**src/rtl/vp_result_packer_if.sv**
```systemverilog
// rtl/vp_result_packer_if.sv - byte-in / word-out handshake bundle for vp_result_packer
// drop_count is present only when VP_PACK_DROP_CNT_EN is defined.
interface vp_result_packer_if #(
  parameter int LVL_W = 3
);
  logic [7:0]       f;
  logic             f_valid;
  logic             flush;
  logic [31:0]      out_data;
  logic [2:0]       out_bytes;
  logic             out_valid;
  logic             out_ready;
  logic [LVL_W-1:0] level;
  logic             overflow;
  logic             clear_ovf;
`ifdef VP_PACK_DROP_CNT_EN
  logic [7:0]       drop_count;

  modport slave (
    input  f, f_valid, flush, out_ready, clear_ovf,
    output out_data, out_bytes, out_valid, level, overflow, drop_count
  );
  modport master (
    output f, f_valid, flush, out_ready, clear_ovf,
    input  out_data, out_bytes, out_valid, level, overflow, drop_count
  );
`else
  modport slave (
    input  f, f_valid, flush, out_ready, clear_ovf,
    output out_data, out_bytes, out_valid, level, overflow
  );
  modport master (
    output f, f_valid, flush, out_ready, clear_ovf,
    input  out_data, out_bytes, out_valid, level, overflow
  );
`endif
endinterface

```
**src/rtl/vp_result_packer.sv**
```systemverilog
// rtl/vp_result_packer.sv - packs the 8-bit result stream into 32-bit words behind a small FIFO
// Optional VP_PACK_DROP_CNT_EN adds a saturating dropped-word counter.
module vp_result_packer #(
  parameter int FIFO_DEPTH = 4,
  parameter int LVL_W      = 3
) (
  input  logic              clk,
  input  logic              reset,
  vp_result_packer_if.slave bus
);

  localparam int PTR_W = (FIFO_DEPTH > 1) ? $clog2(FIFO_DEPTH) : 1;

  logic [1:0]       r_lane;
  logic [7:0]       r_b0;
  logic [7:0]       r_b1;
  logic [7:0]       r_b2;
  logic [31:0]      r_mem_data  [FIFO_DEPTH];
  logic [2:0]       r_mem_bytes [FIFO_DEPTH];
  logic [PTR_W-1:0] r_rd_ptr;
  logic [PTR_W-1:0] r_wr_ptr;
  logic [LVL_W-1:0] r_level;
  logic             r_out_valid;
  logic             r_overflow;

  logic [31:0]      w_raw;
  logic [31:0]      w_word;
  logic [2:0]       w_cnt;
  logic             w_push;
  logic             w_pop;
  logic             w_full;
  logic             w_accept;
  logic             w_drop;
  logic [LVL_W-1:0] w_level_nxt;

  // The incoming byte is merged into its lane first so flush+f_valid pushes lane+1 bytes.
  always_comb begin
    w_raw = {8'h00, r_b2, r_b1, r_b0};
    if (bus.f_valid) begin
      w_raw[{r_lane, 3'b000} +: 8] = bus.f;
    end
    w_cnt  = {1'b0, r_lane} + {2'b00, bus.f_valid};
    w_push = (w_cnt == 3'd4) || (bus.flush && (w_cnt != 3'd0));
    w_word = '0;
    for (int i = 0; i < 4; i++) begin
      if (3'(i) < w_cnt) begin
        w_word[i*8 +: 8] = w_raw[i*8 +: 8];
      end
    end
  end

  always_comb begin
    w_full      = (r_level == LVL_W'(FIFO_DEPTH));
    w_pop       = r_out_valid && bus.out_ready;
    w_accept    = w_push && (!w_full || w_pop);
    w_drop      = w_push && !w_accept;
    w_level_nxt = r_level + LVL_W'(w_accept) - LVL_W'(w_pop);
  end

  always_ff @(posedge clk or negedge reset) begin
    if (!reset) begin
      r_lane <= 2'd0;
      r_b0   <= 8'h00;
      r_b1   <= 8'h00;
      r_b2   <= 8'h00;
    end else if (w_push) begin
      r_lane <= 2'd0;
    end else if (bus.f_valid) begin
      r_lane <= r_lane + 2'd1;
      case (r_lane)
        2'd0:    r_b0 <= bus.f;
        2'd1:    r_b1 <= bus.f;
        default: r_b2 <= bus.f;
      endcase
    end
  end

  always_ff @(posedge clk or negedge reset) begin
    if (!reset) begin
      for (int i = 0; i < FIFO_DEPTH; i++) begin
        r_mem_data[i]  <= '0;
        r_mem_bytes[i] <= '0;
      end
      r_rd_ptr    <= '0;
      r_wr_ptr    <= '0;
      r_level     <= '0;
      r_out_valid <= 1'b0;
    end else begin
      if (w_accept) begin
        r_mem_data[r_wr_ptr]  <= w_word;
        r_mem_bytes[r_wr_ptr] <= w_cnt;
        r_wr_ptr              <= r_wr_ptr + PTR_W'(1);
      end
      if (w_pop) begin
        r_rd_ptr <= r_rd_ptr + PTR_W'(1);
      end
      r_level     <= w_level_nxt;
      r_out_valid <= (w_level_nxt != '0);
    end
  end

  // A drop in the same cycle as clear_ovf keeps the flag set.
  always_ff @(posedge clk or negedge reset) begin
    if (!reset) begin
      r_overflow <= 1'b0;
    end else if (w_drop) begin
      r_overflow <= 1'b1;
    end else if (bus.clear_ovf) begin
      r_overflow <= 1'b0;
    end
  end

`ifdef VP_PACK_DROP_CNT_EN
  logic [7:0] r_drop_cnt;

  always_ff @(posedge clk or negedge reset) begin
    if (!reset) begin
      r_drop_cnt <= 8'd0;
    end else if (w_drop && bus.clear_ovf) begin
      r_drop_cnt <= 8'd1;
    end else if (w_drop) begin
      if (r_drop_cnt != 8'hff) begin
        r_drop_cnt <= r_drop_cnt + 8'd1;
      end
    end else if (bus.clear_ovf) begin
      r_drop_cnt <= 8'd0;
    end
  end

  assign bus.drop_count = r_drop_cnt;
`endif

  assign bus.out_data  = r_mem_data[r_rd_ptr];
  assign bus.out_bytes = r_mem_bytes[r_rd_ptr];
  assign bus.out_valid = r_out_valid;
  assign bus.level     = r_level;
  assign bus.overflow  = r_overflow;

endmodule

```
**src/flat_wrapper.sv**
```systemverilog
// flat-port wrapper written by rule: the top's interface ports become plain ports
module vp_result_packer_flat 
#(
  parameter int FIFO_DEPTH = 4,
  parameter int LVL_W      = 3
)
  (clk, reset, bus_f, bus_f_valid, bus_flush, bus_out_ready, bus_clear_ovf, bus_out_data, bus_out_bytes, bus_out_valid, bus_level, bus_overflow);
  vp_result_packer_if #(.LVL_W(LVL_W)) bus_i ();
  input  logic clk;
  input  logic reset;
  input wire logic [$bits(bus_i.f)-1:0] bus_f;
  input wire logic [$bits(bus_i.f_valid)-1:0] bus_f_valid;
  input wire logic [$bits(bus_i.flush)-1:0] bus_flush;
  input wire logic [$bits(bus_i.out_ready)-1:0] bus_out_ready;
  input wire logic [$bits(bus_i.clear_ovf)-1:0] bus_clear_ovf;
  output wire logic [$bits(bus_i.out_data)-1:0] bus_out_data;
  output wire logic [$bits(bus_i.out_bytes)-1:0] bus_out_bytes;
  output wire logic [$bits(bus_i.out_valid)-1:0] bus_out_valid;
  output wire logic [$bits(bus_i.level)-1:0] bus_level;
  output wire logic [$bits(bus_i.overflow)-1:0] bus_overflow;
  assign bus_i.f = bus_f;
  assign bus_i.f_valid = bus_f_valid;
  assign bus_i.flush = bus_flush;
  assign bus_i.out_ready = bus_out_ready;
  assign bus_i.clear_ovf = bus_clear_ovf;
  assign bus_out_data = bus_i.out_data;
  assign bus_out_bytes = bus_i.out_bytes;
  assign bus_out_valid = bus_i.out_valid;
  assign bus_level = bus_i.level;
  assign bus_overflow = bus_i.overflow;
  vp_result_packer #(.FIFO_DEPTH(FIFO_DEPTH), .LVL_W(LVL_W)) u_core (.clk(clk), .reset(reset), .bus(bus_i));
endmodule
```
**config.mk**
```make
export PLATFORM = asap7
export DESIGN_NAME = vp_result_packer_flat
export DESIGN_NICKNAME = d
export VERILOG_FILES = /design/src/rtl/vp_result_packer_if.sv /design/src/rtl/vp_result_packer.sv /design/src/flat_wrapper.sv
export SDC_FILE = /design/constraint.sdc
export NUM_CORES = 1
export LEC_CHECK = 0
export BUFFER_PORTS_ARGS = -buffer_cell BUFx2_ASAP7_75t_R
export CAP_MARGIN = 20
export CORE_MARGIN = 2.5
export CORE_UTILIZATION = 66
export CORNER = TC
export DETAILED_ROUTE_END_ITERATION = 10
export HOLD_SLACK_MARGIN = 3.0
export MAX_ROUTING_LAYER = M5
export PLACE_DENSITY = 0.87
export SYNTH_ARGS = -nofsm -noshare
export SYNTH_HDL_FRONTEND = slang
export SYNTH_SLANG_ARGS = --single-unit
```
**constraint.sdc**
```tcl
# times in ps, capacitances in fF
create_clock -name clk -period 717 [get_ports clk]
set_input_delay 179.25 -clock clk [delete_from_list [all_inputs] [get_ports clk]]
set_output_delay 179.25 -clock clk [all_outputs]
set_load 5 [all_outputs]
```
Word-level counts from Yosys, hierarchy flattened
Cells that the tools add are included.

word-level totals
  bits in read-only memories = 0
  memories = 0
  word-level logic and storage cells = 80
  output and inout port bits = 40
  memory bits (writable) = 0
  bits in registers = 175
  bits in latches = 0
  input port bits = 14

cells by class
  add/subtract/negate cells = 7
  eq/ne operators = 3
  bitwise operators = 4
  reduce and logical (&&, ||, !) cells = 18
  divide/modulo/power cells = 0
  $lt $le $gt $ge = 7
  shift-type cells = 2
  $mul = 0
  mux-type cells = 22

operators by type and width
  operator                  count
  $bwmux W128               1
  $mux W32                  4
  $bmux W32 S2              1
  $demux W32 S2             1
  $bwmux W32                1
  $mux W8                   4
  $shift A8 B7 Y32 const A  1
  $shiftx A8 B7 Y32         1
  $bwmux W12                1
  $mux W3                   3
  $reduce_and A3 Y1         3
  $neg A5 Y7                1
  $add A2 B1 Y2 const B     3
  $bmux W3 S2               1
  $demux W3 S2              1
  $eq A3 B3 Y1 const B      2
  $ge A3 B3 Y1 const B      2
  $lt A1 B3 Y1 const A      2
  $lt A2 B3 Y1 const A      2
  $not A2 Y3                2
  $reduce_bool A3 Y1        2
  $logic_and A1 B1 Y1       5
  $mux W2                   2
  $reduce_bool A2 Y1        2
  11 further kinds          15

Depth between registers and ports, before layout
Gate-level depths: netlist of the first run.

  depth in word-level cells = 8
  depth in mapped cells = 11
  mapped depth without buffers = 9

Worst setup path before layout of the first run
OpenSTA, ideal clock, no wires.

  path kind = input to register
  start point = in bus_flush
  end point = reg u_core.r_out_valid, in the netlist u_core.bus.out_valid
  slack = 227.1 ps
  path buffers = 3
  data arrival time = 481.5 ps
  library setup time = 8.5 ps
  cell stages on the path = 11
  data required time = 708.5 ps
  cells stage by stage = BUFx3 -> AO21x1 -> AO21x2 -> BUFx6f -> BUFx2 -> INVx1 -> NOR2x1 -> FAx1 -> XNOR2x2 -> XNOR2x2 -> OR4x1

on the way
  cells in the longest elaborated chain, start to end = 6

RTL lines
  what                       line                    source
  start: declaration         flat_wrapper.sv:13      input wire logic [$bits(bus_i.flush)-1:0] bus_flush;
  $logic_and A1 B1 Y1        vp_result_packer.sv:43  w_push = (w_cnt == 3'd4) || (bus.flush && (w_cnt != 3'd0));
  $logic_or A1 B1 Y1         vp_result_packer.sv:43
  $logic_and A1 B1 Y1        vp_result_packer.sv:55  w_accept = w_push && (!w_full || w_pop);
  $add A3 B1 Y3              vp_result_packer.sv:57  w_level_nxt = r_level + LVL_W'(w_accept) - LVL_W'(w_pop);
  $sub A3 B1 Y3              vp_result_packer.sv:57
  via u_core.w_level_nxt[2]  vp_result_packer.sv:34  logic [LVL_W-1:0] w_level_nxt;
  $reduce_bool A3 Y1         vp_result_packer.sv:98  r_out_valid <= (w_level_nxt != '0);
  end signal: assignment     vp_result_packer.sv:98
  end: declaration           vp_result_packer.sv:23  logic r_out_valid;

The timed path passes the listed nets, and every way through them passes these cells.
A chain may end at the register's enable or synchronous reset.

Final worst setup path of the first run
  start point = reg u_core.r_rd_ptr[0]
  end point = out bus_out_data[2]

on the way
  cells in the longest elaborated chain, start to end = 4

RTL lines
  what                                          line                     source
  start: declaration                            vp_result_packer.sv:20   logic [PTR_W-1:0] r_rd_ptr;
  start signal: assignment                      vp_result_packer.sv:95   r_rd_ptr <= r_rd_ptr + PTR_W'(1);
  $not A2 Y3 (implied by the code)              vp_result_packer.sv:133  assign bus.out_data = r_mem_data[r_rd_ptr];
  $bmux W32 S2                                  vp_result_packer.sv:133
  $mux W32 (implied by the code) (2 in series)  vp_result_packer.sv:133
  end: declaration                              flat_wrapper.sv:16       output wire logic [$bits(bus_i.out_data)-1:0] bus_out_data;

Every way passes these cells. The select of a mux whose other input is x is not followed.

==> results.json, run 1 <==
{
  "cts_tree": "built",
  "drtPass1Iterations": 3,
  "vias_post_dr": 9413,
  "width_of_the_chip_um": 19.5,
  "max_freq_mhz": 1720,
  "globalplace.congestion": 0.608,
  "synth_xor_xnor_area_share_pct": 0.931,
  "rows": 52,
  "worst_ep_required_time_ps": 538,
  "route.final.wire_length_mm": 2.76,
  "place.port_buffers": 53,
  "cp_launch_type": "flip-flop",
  "fraction_of_registers_with_async_set_or_reset_after_synthesis_pct": 100,
  "later_pin_clock_latency_in_the_skew_report_ps": 85,
  "internal-power_mw": 0.969,
  "grt.total_usage_pct": 11.3,
  "timing.final.setup_violations": 0,
  "via_count_of_the_first_global_routing_pass": 8099,
  "hold_path.class": "reg -> reg",
  "die_area_um2": 378,
  "antenna_violating_nets_post_route": 0,
  "share_seq_of_total_power_pct": 37.4,
  "place.detailed.instances": 1188,
  "floorplan.core_area_um2": 202,
  "design.final.nets": 1118,
  "clk_pin_slew_worst_paths_ps": 18,
  "antenna_cells_inserted": 0,
  "detail_route.drc_violations": 0,
  "clockPowerShare_pct": 14.9,
  "die_h_um": 19.5,
  "static_leakage_nw": 96.6,
  "detail_route.iter0.violations": 280,
  "synth_ff_type": "DFFASRHQNx1_ASAP7_75t_R",
  "route.detailed.wl_per_inst_um": 2.26,
  "yosysWarnings": 1,
  "grt_start_max_net_pins": 107,
  "post_synth_and_or_nand_nor_area_fraction_pct": 19.3,
  "worst_pin_slew_ps": 259,
  "sequential_cell_area_fraction_in_the_yosys_report_pct": 48.1,
  "postCtsResizedCells": 0,
  "synth_cells": 931,
  "timing.final.crit_share_pct": 81.2,
  "initial_utilization_pct": 68.4,
  "synth.cells.most_frequent": "DFFASRHQNx1_ASAP7_75t_R (175), AND3x1_ASAP7_75t_R (152), AOI21x1_ASAP7_75t_R (146), BUFx2_ASAP7_75t_R (63), NAND2x1_ASAP7_75t_R (57)",
  "grt-ovfl-total": 0,
  "final-max-slew-violation-count": 0,
  "swShare_pct": 41.6,
  "synth_compound_area_share_pct": 24.4,
  "timing.final.hold_violations": 0,
  "fin_setup_tns_ps": 0,
  "yosys-top-cells-area": "DFFASRHQNx1_ASAP7_75t_R (48%), AOI21x1_ASAP7_75t_R (12%), AND3x1_ASAP7_75t_R (9.6%)",
  "cts_inserted_buffers": 17,
  "p_per_area_mw_per_mm2": 10900,
  "worstPathArrival_ps": 403,
  "clkSinkCount": 175,
  "synth.cell_area_um2": 138,
  "postSynthRegisterBits": 175,
  "max-slew-margin-rel_pct": 19.0,
  "endpoint_kind": "primary output",
  "synthToLayoutAreaGrowth_pct": 10.2,
  "postSynthAreaPerCell_um2": 0.148,
  "clockRootBuffer": "BUFx4_ASAP7_75t_R",
  "yosys.area.top_type": "DFFASRHQNx1_ASAP7_75t_R",
  "clock_path_buffers": 2,
  "post-synth-top-count-cell": "DFFASRHQNx1_ASAP7_75t_R",
  "outcome": "complete, no violations",
  "h_tree_lvl_count": 4,
  "power.switching_mw": 0.691,
  "final_non_filler_cell_total": 1220,
  "cts_hold_repair.buffers": 0,
  "critical_path_peak_fanout": 106,
  "post_route_cells_drive_above_1_share_pct": 19.7,
  "synth_largest_type_area_fraction_pct": 48.1,
  "power.combinational.fraction_pct": 47.7,
  "largest_family_of_logic_cells_by_synthesized_area": "compound AO/OA/AOI/OAI gates",
  "synth.lib_cells_used.distinct": 30,
  "first_pass_grt_wire_length_mm": 4.37,
  "timing.max_cap.violations": 0,
  "finalCriticalPeriod_ps": 582,
  "grt_setup_unrepaired": "false",
  "viasPerCell": 7.72,
  "vdd_ir_drop_max_v": 0.00378,
  "io_pins": 54,
  "hpwlAfterDp_mm": 1.77,
  "synth_adder_area_share_pct": 0.148,
  "path_class": "reg -> out",
  "worst_clock_skew_ps": 6.32,
  "cts.repair_timing.setup_buffer_count": 0
}
sequential cells by signal (all words and copies together) (netlist names), 2 cells and up:
signal / flops
u_core.r_b2: 8
u_core.r_lane: 2
u_core.r_rd_ptr: 2
u_core.r_wr_ptr: 2
u_core.r_b1: 8
u_core.r_b0: 8
u_core.r_mem_data: 128
u_core.r_mem_bytes: 12
u_core.bus.level: 3
cell families (layout without fill, tap and decap cells):
logic type / Yosys count / in the layout
AOI/OAI and AO/OA: 304 / 304
DFF: 175 / 175
other: 1 / 175
adders and majority gates: 1 / 1
xor gates and xnor gates: 8 / 8
and+or+nand+nor: 299 / 299
buffers and inverters: 143 / 154
power groups by stage:
stage	clock network (mW)	registers, mW	logic, mW
2_1_floorplan	0	0.611	0.680
3_3_place_gp	0	0.625	0.784
3_5_place_dp	0	0.628	0.793
4_1_cts	0.247	0.620	0.794
5_1_grt	0.256	0.628	0.829
6_report	0.247	0.621	0.792
layout by cell type (no fill, tap or decap):
master	n
AND2x2_ASAP7_75t_R	8
AND3x1_ASAP7_75t_R	152
AND4x1_ASAP7_75t_R	1
AO211x2_ASAP7_75t_R	1
AO21x1_ASAP7_75t_R	52
AO21x2_ASAP7_75t_R	1
AOI21x1_ASAP7_75t_R	146
BUFx10_ASAP7_75t_R	21
BUFx2_ASAP7_75t_R	52
BUFx3_ASAP7_75t_R	9
BUFx4_ASAP7_75t_R	2
BUFx6f_ASAP7_75t_R	1
CKINVDCx5p33_ASAP7_75t_R	1
DFFASRHQNx1_ASAP7_75t_R	175
FAx1_ASAP7_75t_R	1
INVx1_ASAP7_75t_R	55
INVx2_ASAP7_75t_R	1
INVx3_ASAP7_75t_R	4
INVx5_ASAP7_75t_R	3
INVx6_ASAP7_75t_R	5
NAND2x1_ASAP7_75t_R	57
NAND2x2_ASAP7_75t_R	4
NOR2x1_ASAP7_75t_R	18
OA211x2_ASAP7_75t_R	35
OA21x2_ASAP7_75t_R	28
OAI21x1_ASAP7_75t_R	40
OAI22x1_ASAP7_75t_R	1
OR2x2_ASAP7_75t_R	36
OR3x1_ASAP7_75t_R	7
OR4x1_ASAP7_75t_R	16
TIEHIx1_ASAP7_75t_R	175
XNOR2x2_ASAP7_75t_R	7
XOR2x2_ASAP7_75t_R	1
area by class of cell:
type / count / area, um2
fillers: 983 / 49.7
well taps: 104 / 3.03
inverters: 58 / 2.61
multi-input cells: 612 / 61.8
flip-flops and latches: 175 / 66.3
tie cells: 175 / 7.65
clock buffers: 21 / 4.18
repair buffers: 64 / 5.03
clock inverters: 11 / 1.36
per-stage QoR:
step	instance area, um2	setup slack (ps)	hold slack, ps	total power, mW	utilization (%)
after floorplan	145	227	54.7	1.29	-
after global placement	146	180	56.4	1.41	72.6
after detailed placement	146	174	56.4	1.42	72.6
after CTS	152	160	57.2	1.66	75.4
after global routing	152	132	58.2	1.71	75.4
final	152	135	56.9	1.66	75.4
critical path: stages (launching register included):
cell and delay [ps]:
DFFASRHQNx1_ASAP7_75t_R 69, BUFx6f_ASAP7_75t_R 45, OA211x2_ASAP7_75t_R 78, AO21x1_ASAP7_75t_R 25, BUFx2_ASAP7_75t_R 28
layer usage:
metal	wire length (um)	track usage, %	vias to the layer above
M1	-	-	3361
M2	921	21.0	5241
M3	1390	17.3	762
M4	407	2.51	49
M5	31	1.15	0
M6	0	-	0
M7	0	-	-
path summary, 6_finish.rpt:
check                                        endpoint                  start  cells after the start  slack (ps)
max in group asynchronous       u_core.r_mem_data[22]                  reset                      2         418
worst max register to register   u_core.bus.out_valid       u_core.r_lane[1]                      8         191
worst min register to register  u_core.r_mem_data[70]  u_core.r_mem_data[70]                      1          57
worst max-delay path                  bus_out_data[2]     u_core.r_rd_ptr[0]                      4         135
min in group asynchronous         u_core.bus.level[1]                  reset                      1         126
worst min-delay path            u_core.r_mem_data[70]  u_core.r_mem_data[70]                      1          57
Power figures use the tool's default switching activity.
==> run 2: changes to the inputs <==
--- a/config.mk
+++ b/config.mk
@@ -8,12 +8,12 @@
 export BUFFER_PORTS_ARGS = -buffer_cell BUFx2_ASAP7_75t_R
 export CAP_MARGIN = 20
 export CORE_MARGIN = 2.5
-export CORE_UTILIZATION = 66
+export CORE_UTILIZATION = 62
 export CORNER = TC
 export DETAILED_ROUTE_END_ITERATION = 10
 export HOLD_SLACK_MARGIN = 3.0
 export MAX_ROUTING_LAYER = M5
-export PLACE_DENSITY = 0.87
+export PLACE_DENSITY = 0.83
 export SYNTH_ARGS = -nofsm -noshare
 export SYNTH_HDL_FRONTEND = slang
 export SYNTH_SLANG_ARGS = --single-unit
==> constraint.sdc (replaced) <==
# times in ps, capacitances in fF
create_clock -name clk -period 570 [get_ports clk]
set_input_delay 142.5 -clock clk [delete_from_list [all_inputs] [get_ports clk]]
set_output_delay 142.5 -clock clk [all_outputs]
set_load 5 [all_outputs]
==> run 2 against run 1 <==
Against the previous run: the flow now finishes with violations (slew limit); flip-flop and latch count did not move; via count up 0.48%; critical path depth did not move; sequential power is 26% higher; largest cell class unchanged; die area rose by 4.8%; sequential share of layout area shrank 0.13 points; critical path type unchanged; worst setup slack got worse by 110 ps.
==> results.json, run 2 (same netlist as run 1, synthesis figures left out) <==
{
  "outcome": "complete, but fails checks",
  "violations": "slew limit",
  "endpoint_kind": "primary output",
  "static_leakage_nw": 97.9,
  "reg_top3": "u_core.r_mem_data: 128 flops, u_core.r_mem_bytes: 12 flops",
  "detail_route.drc_violations": 0,
  "worst-r2r-setup-slack_ps": 194,
  "critical_path_buf_inv_count": 2,
  "clk_pin_slew_worst_paths_ps": 17,
  "cell_family_with_the_largest_share_of_critical_path_delay": "compound AO/OA/AOI/OAI gates",
  "cts.repair_timing.setup_buffer_count": 0,
  "hpwlAfterDp_mm": 1.82,
  "fin_setup_tns_ps": 0,
  "worstPathArrival_ps": 399,
  "grt_start_max_net_pins": 145,
  "antenna_cells_inserted": 0,
  "p_per_area_mw_per_mm2": 13700,
  "final_non_filler_cell_total": 1228,
  "clockRootBuffer": "BUFx4_ASAP7_75t_R",
  "grt-ovfl-total": 0,
  "design.final.nets": 1122,
  "cts_hold_repair.buffers": 0,
  "h_tree_lvl_count": 4,
  "width_of_the_chip_um": 19.9,
  "crit_path_max_incr_delay_ps": 77,
  "place.port_buffers": 53,
  "timing.final.setup_violations": 0,
  "max-slew-margin-rel_pct": -6.18,
  "registers.top_by_ff_count": "u_core.r_mem_data",
  "grt_setup_unrepaired": "false",
  "post-place-ws_ps": 98.1,
  "critical_path_peak_fanout": 106,
  "clock_path_buffers": 2,
  "m4_wirelength_um": 423,
  "dr_wl_m3_mm": 1.46,
  "vdd_ir_drop_max_v": 0.00476,
  "hold_path.class": "reg -> reg",
  "finalCriticalPeriod_ps": 541,
  "timing.max_cap.violations": 0,
  "slowest_cell_on_crit_path": "OA211x2_ASAP7_75t_R",
  "viasPerCell": 7.70,
  "antenna_violating_nets_post_route": 0,
  "cts_tree": "built",
  "postCtsResizedCells": 0,
  "number_of_flip_flops_under_the_largest_register_name": 128,
  "route.final.wire_length_mm": 2.88,
  "route.detailed.wl_per_inst_um": 2.34,
  "worst_ep_required_time_ps": 428,
  "m2_length_um": 944,
  "final.hold.worst_slack_ps": 56.5,
  "path_class": "reg -> out",
  "cp_launch_type": "flip-flop",
  "rows": 54,
  "timing.final.crit_share_pct": 95.0,
  "grt.total_usage_pct": 11.6,
  "max_freq_mhz": 1850,
  "later_pin_clock_latency_in_the_skew_report_ps": 87,
  "detail_route.iter0.violations": 349,
  "top_sig_layer": "M5",
  "utilization_pct": 70.4,
  "worst_clock_skew_ps": 6.40,
  "commonest_non_fill_non_tap_cells_in_the_layout": "DFFASRHQNx1_ASAP7_75t_R (175), TIEHIx1_ASAP7_75t_R (175), AND3x1_ASAP7_75t_R (152)",
  "cts_inserted_buffers": 17,
  "cp_cell_sequence": "BUFx6f, OA211x2, AO21x1, BUFx2",
  "die_h_um": 19.9,
  "initial_utilization_pct": 63.7,
  "clkSinkCount": 175,
  "die_area_um2": 396,
  "floorplan.core_area_um2": 217,
  "drtPass1Iterations": 4,
  "vias_post_dr": 9458,
  "post_route_cells_drive_above_1_share_pct": 20.0,
  "globalplace.congestion": 0.621,
  "worst_pin_slew_ps": 340,
  "final-max-slew-violation-count": 52,
  "timing.final.hold_violations": 0,
  "via_count_of_the_first_global_routing_pass": 8383,
  "synthToLayoutAreaGrowth_pct": 10.6,
  "first_pass_grt_wire_length_mm": 4.57,
  "place.detailed.instances": 1196,
  "final_critical_path_setup_slack_ps": 28.6,
  "io_pins": 54
}
[run 2: path summary, 6_finish.rpt]
| path | from | endpoint | cells after the start |
|---|---|---|---|
| max | u_core.r_rd_ptr[0] | bus_out_data[21] | 4 |
| min | u_core.r_mem_data[71] | u_core.r_mem_data[71] | 1 |
| max reg2reg | u_core.r_lane[0] | u_core.bus.level[0] | 6 |
| min reg2reg | u_core.r_mem_data[71] | u_core.r_mem_data[71] | 1 |
| max in group asynchronous | reset | u_core.r_mem_data[96] | 2 |
| min in group asynchronous | reset | u_core.r_mem_data[106] | 1 |
[run 2: layout make-up]
class                      count  area, um2
clock inverter                10      0.904
fill                        1139       64.1
tie                          175       7.65
clock buffer                  22       4.33
inverter                      58       2.61
tap                          108       3.15
timing repair buffer          68       5.67
multi-input combinational    612       61.8
sequential                   175       66.3
[run 2: report_power, final]
| part | total, mW | switching (mW) | internal [mW] |
|---|---|---|---|
| registers | 0.780 | 0.149 | 0.630 |
| clock network | 0.305 | 0.141 | 0.165 |
| logic | 1.01 | 0.582 | 0.428 |
| total | 2.10 | 0.872 | 1.22 |
[run 2: per-stage QoR]
step	instance area (um2)	power, mW
5_1_grt	152	2.17
3_3_place_gp	147	1.78
2_1_floorplan	145	1.62
6_report	152	2.10
3_5_place_dp	147	1.80
4_1_cts	152	2.10
[run 2: routing by layer]
metal | vias to the layer above | global-route usage, %
M5 | 0 | 1.45
M6 | 0 | -
M2 | 5254 | 21.2
M1 | 3369 | -
M3 | 779 | 18.3
M7 | - | -
M4 | 56 | 2.32
==> run 3: changes to the inputs <==
==> constraint.sdc (replaced) <==
# times in ps, capacitances in fF
create_clock -name clk -period 570 [get_ports clk]
set_input_delay 57 -clock clk [delete_from_list [all_inputs] [get_ports clk]]
set_output_delay 57 -clock clk [all_outputs]
set_load 5 [all_outputs]
==> run 3 against run 2 <==
Against the previous run: the run now ends clean; sequential power about the same; first-iteration DRC count down 5.7%; count of clock-buffer cells in the layout rose by 2; cell count is 0.65% higher; clock power is 5% lower; critical path depth unchanged; non-clock buffer count increased by 8; total power is 0.85% lower; hold slack got worse by 50 ps; sequential share of layout area barely moved; critical endpoint is now bus_out_data[0].
==> results.json, run 3 (same netlist as run 1, synthesis figures left out) <==
{
  "later_pin_clock_latency_in_the_skew_report_ps": 86,
  "worst_ep_required_time_ps": 513,
  "timing.final.hold_violations": 0,
  "grt_setup_unrepaired": "false",
  "worst_pin_slew_ps": 256,
  "viasPerCell": 7.71,
  "vias_post_dr": 9533,
  "design.final.nets": 1130,
  "rows": 54,
  "finalPower_mw": 2.08,
  "max-slew-margin-rel_pct": 20.1,
  "cp_launch_type": "flip-flop",
  "post-place-ws_ps": 141,
  "post_route_cells_drive_above_1_share_pct": 20.6,
  "hold_path.class": "in -> async",
  "postCtsResizedCells": 0,
  "grt_start_max_net_pins": 107,
  "m2_length_um": 952,
  "die_area_um2": 396,
  "width_of_the_chip_um": 19.9,
  "worst_clock_skew_ps": 6.34,
  "timing.max_cap.violations": 0,
  "antenna_violating_nets_post_route": 0,
  "cts_tree": "built",
  "fin_setup_tns_ps": 0,
  "via_count_of_the_first_global_routing_pass": 8549,
  "final_critical_path_setup_slack_ps": 126,
  "clock_path_buffers": 2,
  "drtPass1Iterations": 4,
  "registers.top_by_ff_count": "u_core.r_mem_data",
  "commonest_non_fill_non_tap_cells_in_the_layout": "DFFASRHQNx1_ASAP7_75t_R (175), TIEHIx1_ASAP7_75t_R (175), AND3x1_ASAP7_75t_R (152)",
  "dr_wl_m3_mm": 1.50,
  "static_leakage_nw": 96.6,
  "cts_inserted_buffers": 17,
  "timing.final.crit_share_pct": 77.9,
  "antenna_cells_inserted": 0,
  "outcome": "complete, no violations",
  "route.final.wire_length_mm": 2.94,
  "cell_family_with_the_largest_share_of_critical_path_delay": "buffers and inverters",
  "path_class": "reg -> out",
  "io_pins": 54,
  "detail_route.iter0.violations": 329,
  "worstPathArrival_ps": 387,
  "slowest_cell_on_crit_path": "INVx1_ASAP7_75t_R",
  "initial_utilization_pct": 63.7,
  "clkSinkCount": 175,
  "p_per_area_mw_per_mm2": 13600,
  "final-max-slew-violation-count": 0,
  "endpoint_kind": "primary output",
  "max_freq_mhz": 2250,
  "hpwlAfterDp_mm": 1.80,
  "grt.total_usage_pct": 11.8,
  "cp_cell_sequence": "INVx1, OA211x2, AO21x1, BUFx2",
  "place.port_buffers": 53,
  "critical_path_buf_inv_count": 2,
  "globalplace.congestion": 0.602,
  "reg_top3": "u_core.r_mem_data: 128 flops, u_core.r_mem_bytes: 12 flops",
  "route.detailed.wl_per_inst_um": 2.38,
  "finalCriticalPeriod_ps": 444,
  "cts.repair_timing.setup_buffer_count": 0,
  "clk_pin_slew_worst_paths_ps": 17,
  "die_h_um": 19.9,
  "fill_cell_total_of_the_finished_layout": 1129,
  "detail_route.drc_violations": 0,
  "utilization_pct": 70.3,
  "rr_worst_depth": 6,
  "timing.final.setup_violations": 0,
  "first_pass_grt_wire_length_mm": 4.61,
  "critical_path_peak_fanout": 35,
  "h_tree_lvl_count": 4,
  "critical_path_depth": 4,
  "vdd_ir_drop_max_v": 0.00533,
  "number_of_flip_flops_under_the_largest_register_name": 128,
  "synthToLayoutAreaGrowth_pct": 10.4,
  "grt-ovfl-total": 0,
  "crit_path_max_incr_delay_ps": 90,
  "final.hold.worst_slack_ps": 6.99,
  "m4_wirelength_um": 433,
  "floorplan.core_area_um2": 217,
  "cts_hold_repair.buffers": 6,
  "clockRootBuffer": "BUFx4_ASAP7_75t_R"
}
## run 3: cell count changes in the layout (fill, tap and decap cells not counted), sizes merged
cell | before | now
INV | 68 | 66
BUF | 90 | 100
## run 3: metrics by stage
| stage | std cells | cell area [um2] |
|---|---|---|
| after floorplan | 1105 | 145 |
| after global placement | 1192 | 147 |
| after detailed placement | 1192 | 147 |
| after CTS | 1230 | 152 |
| after global routing | 1236 | 152 |
| final | 1236 | 152 |
## run 3: power by group
part	total (mW)	internal, mW	switching (mW)	leakage [nW]
clock network	0.290	0.155	0.136	6.86
registers	0.781	0.630	0.151	32.2
logic	1.01	0.426	0.580	57.5
total	2.08	1.21	0.867	96.6
## run 3: worst reg2reg max path: stages (launching register included)
cell	delay (ps)
DFFASRHQNx1_ASAP7_75t_R	60
INVx1_ASAP7_75t_R	24
OA21x2_ASAP7_75t_R	29
AO21x2_ASAP7_75t_R	43
BUFx3_ASAP7_75t_R	64
NAND2x2_ASAP7_75t_R	136
AOI21x1_ASAP7_75t_R	36
## run 3: cell type report
type                       count  area [um2]  area share, %
multi-input combinational    612        61.8           40.6
sequential                   175        66.3           43.6
inverter                      58        2.61           1.71
clock buffer                  24        4.21           2.77
timing repair buffer          76        5.85           3.84
tie                          175        7.65           5.03
tap                          108        3.15           2.07
clock inverter                 8       0.671          0.440
## run 3: final timing paths
path / from / to / slack, ps
setup / recovery: u_core.r_rd_ptr[1] / bus_out_data[0] / 126
hold / removal: reset / u_core.r_mem_data[105] / 7
setup reg to reg: u_core.r_lane[0] / u_core.r_mem_data[15] / 166
hold reg to reg: u_core.r_mem_data[67] / u_core.r_mem_data[67] / 56
max in group asynchronous: reset / u_core.r_mem_data[93] / 403
min in group clk: bus_flush / u_core.r_lane[1] / 11
## run 3: per-layer routing
metal	GRT usage (%)	part of all wire, %	up-vias
M3	18.6	51	821
M6	-	0	0
M1	-	-	3385
M2	21.3	32	5265
M4	2.54	15	62
M7	-	0	-
M5	1.71	1.7	0
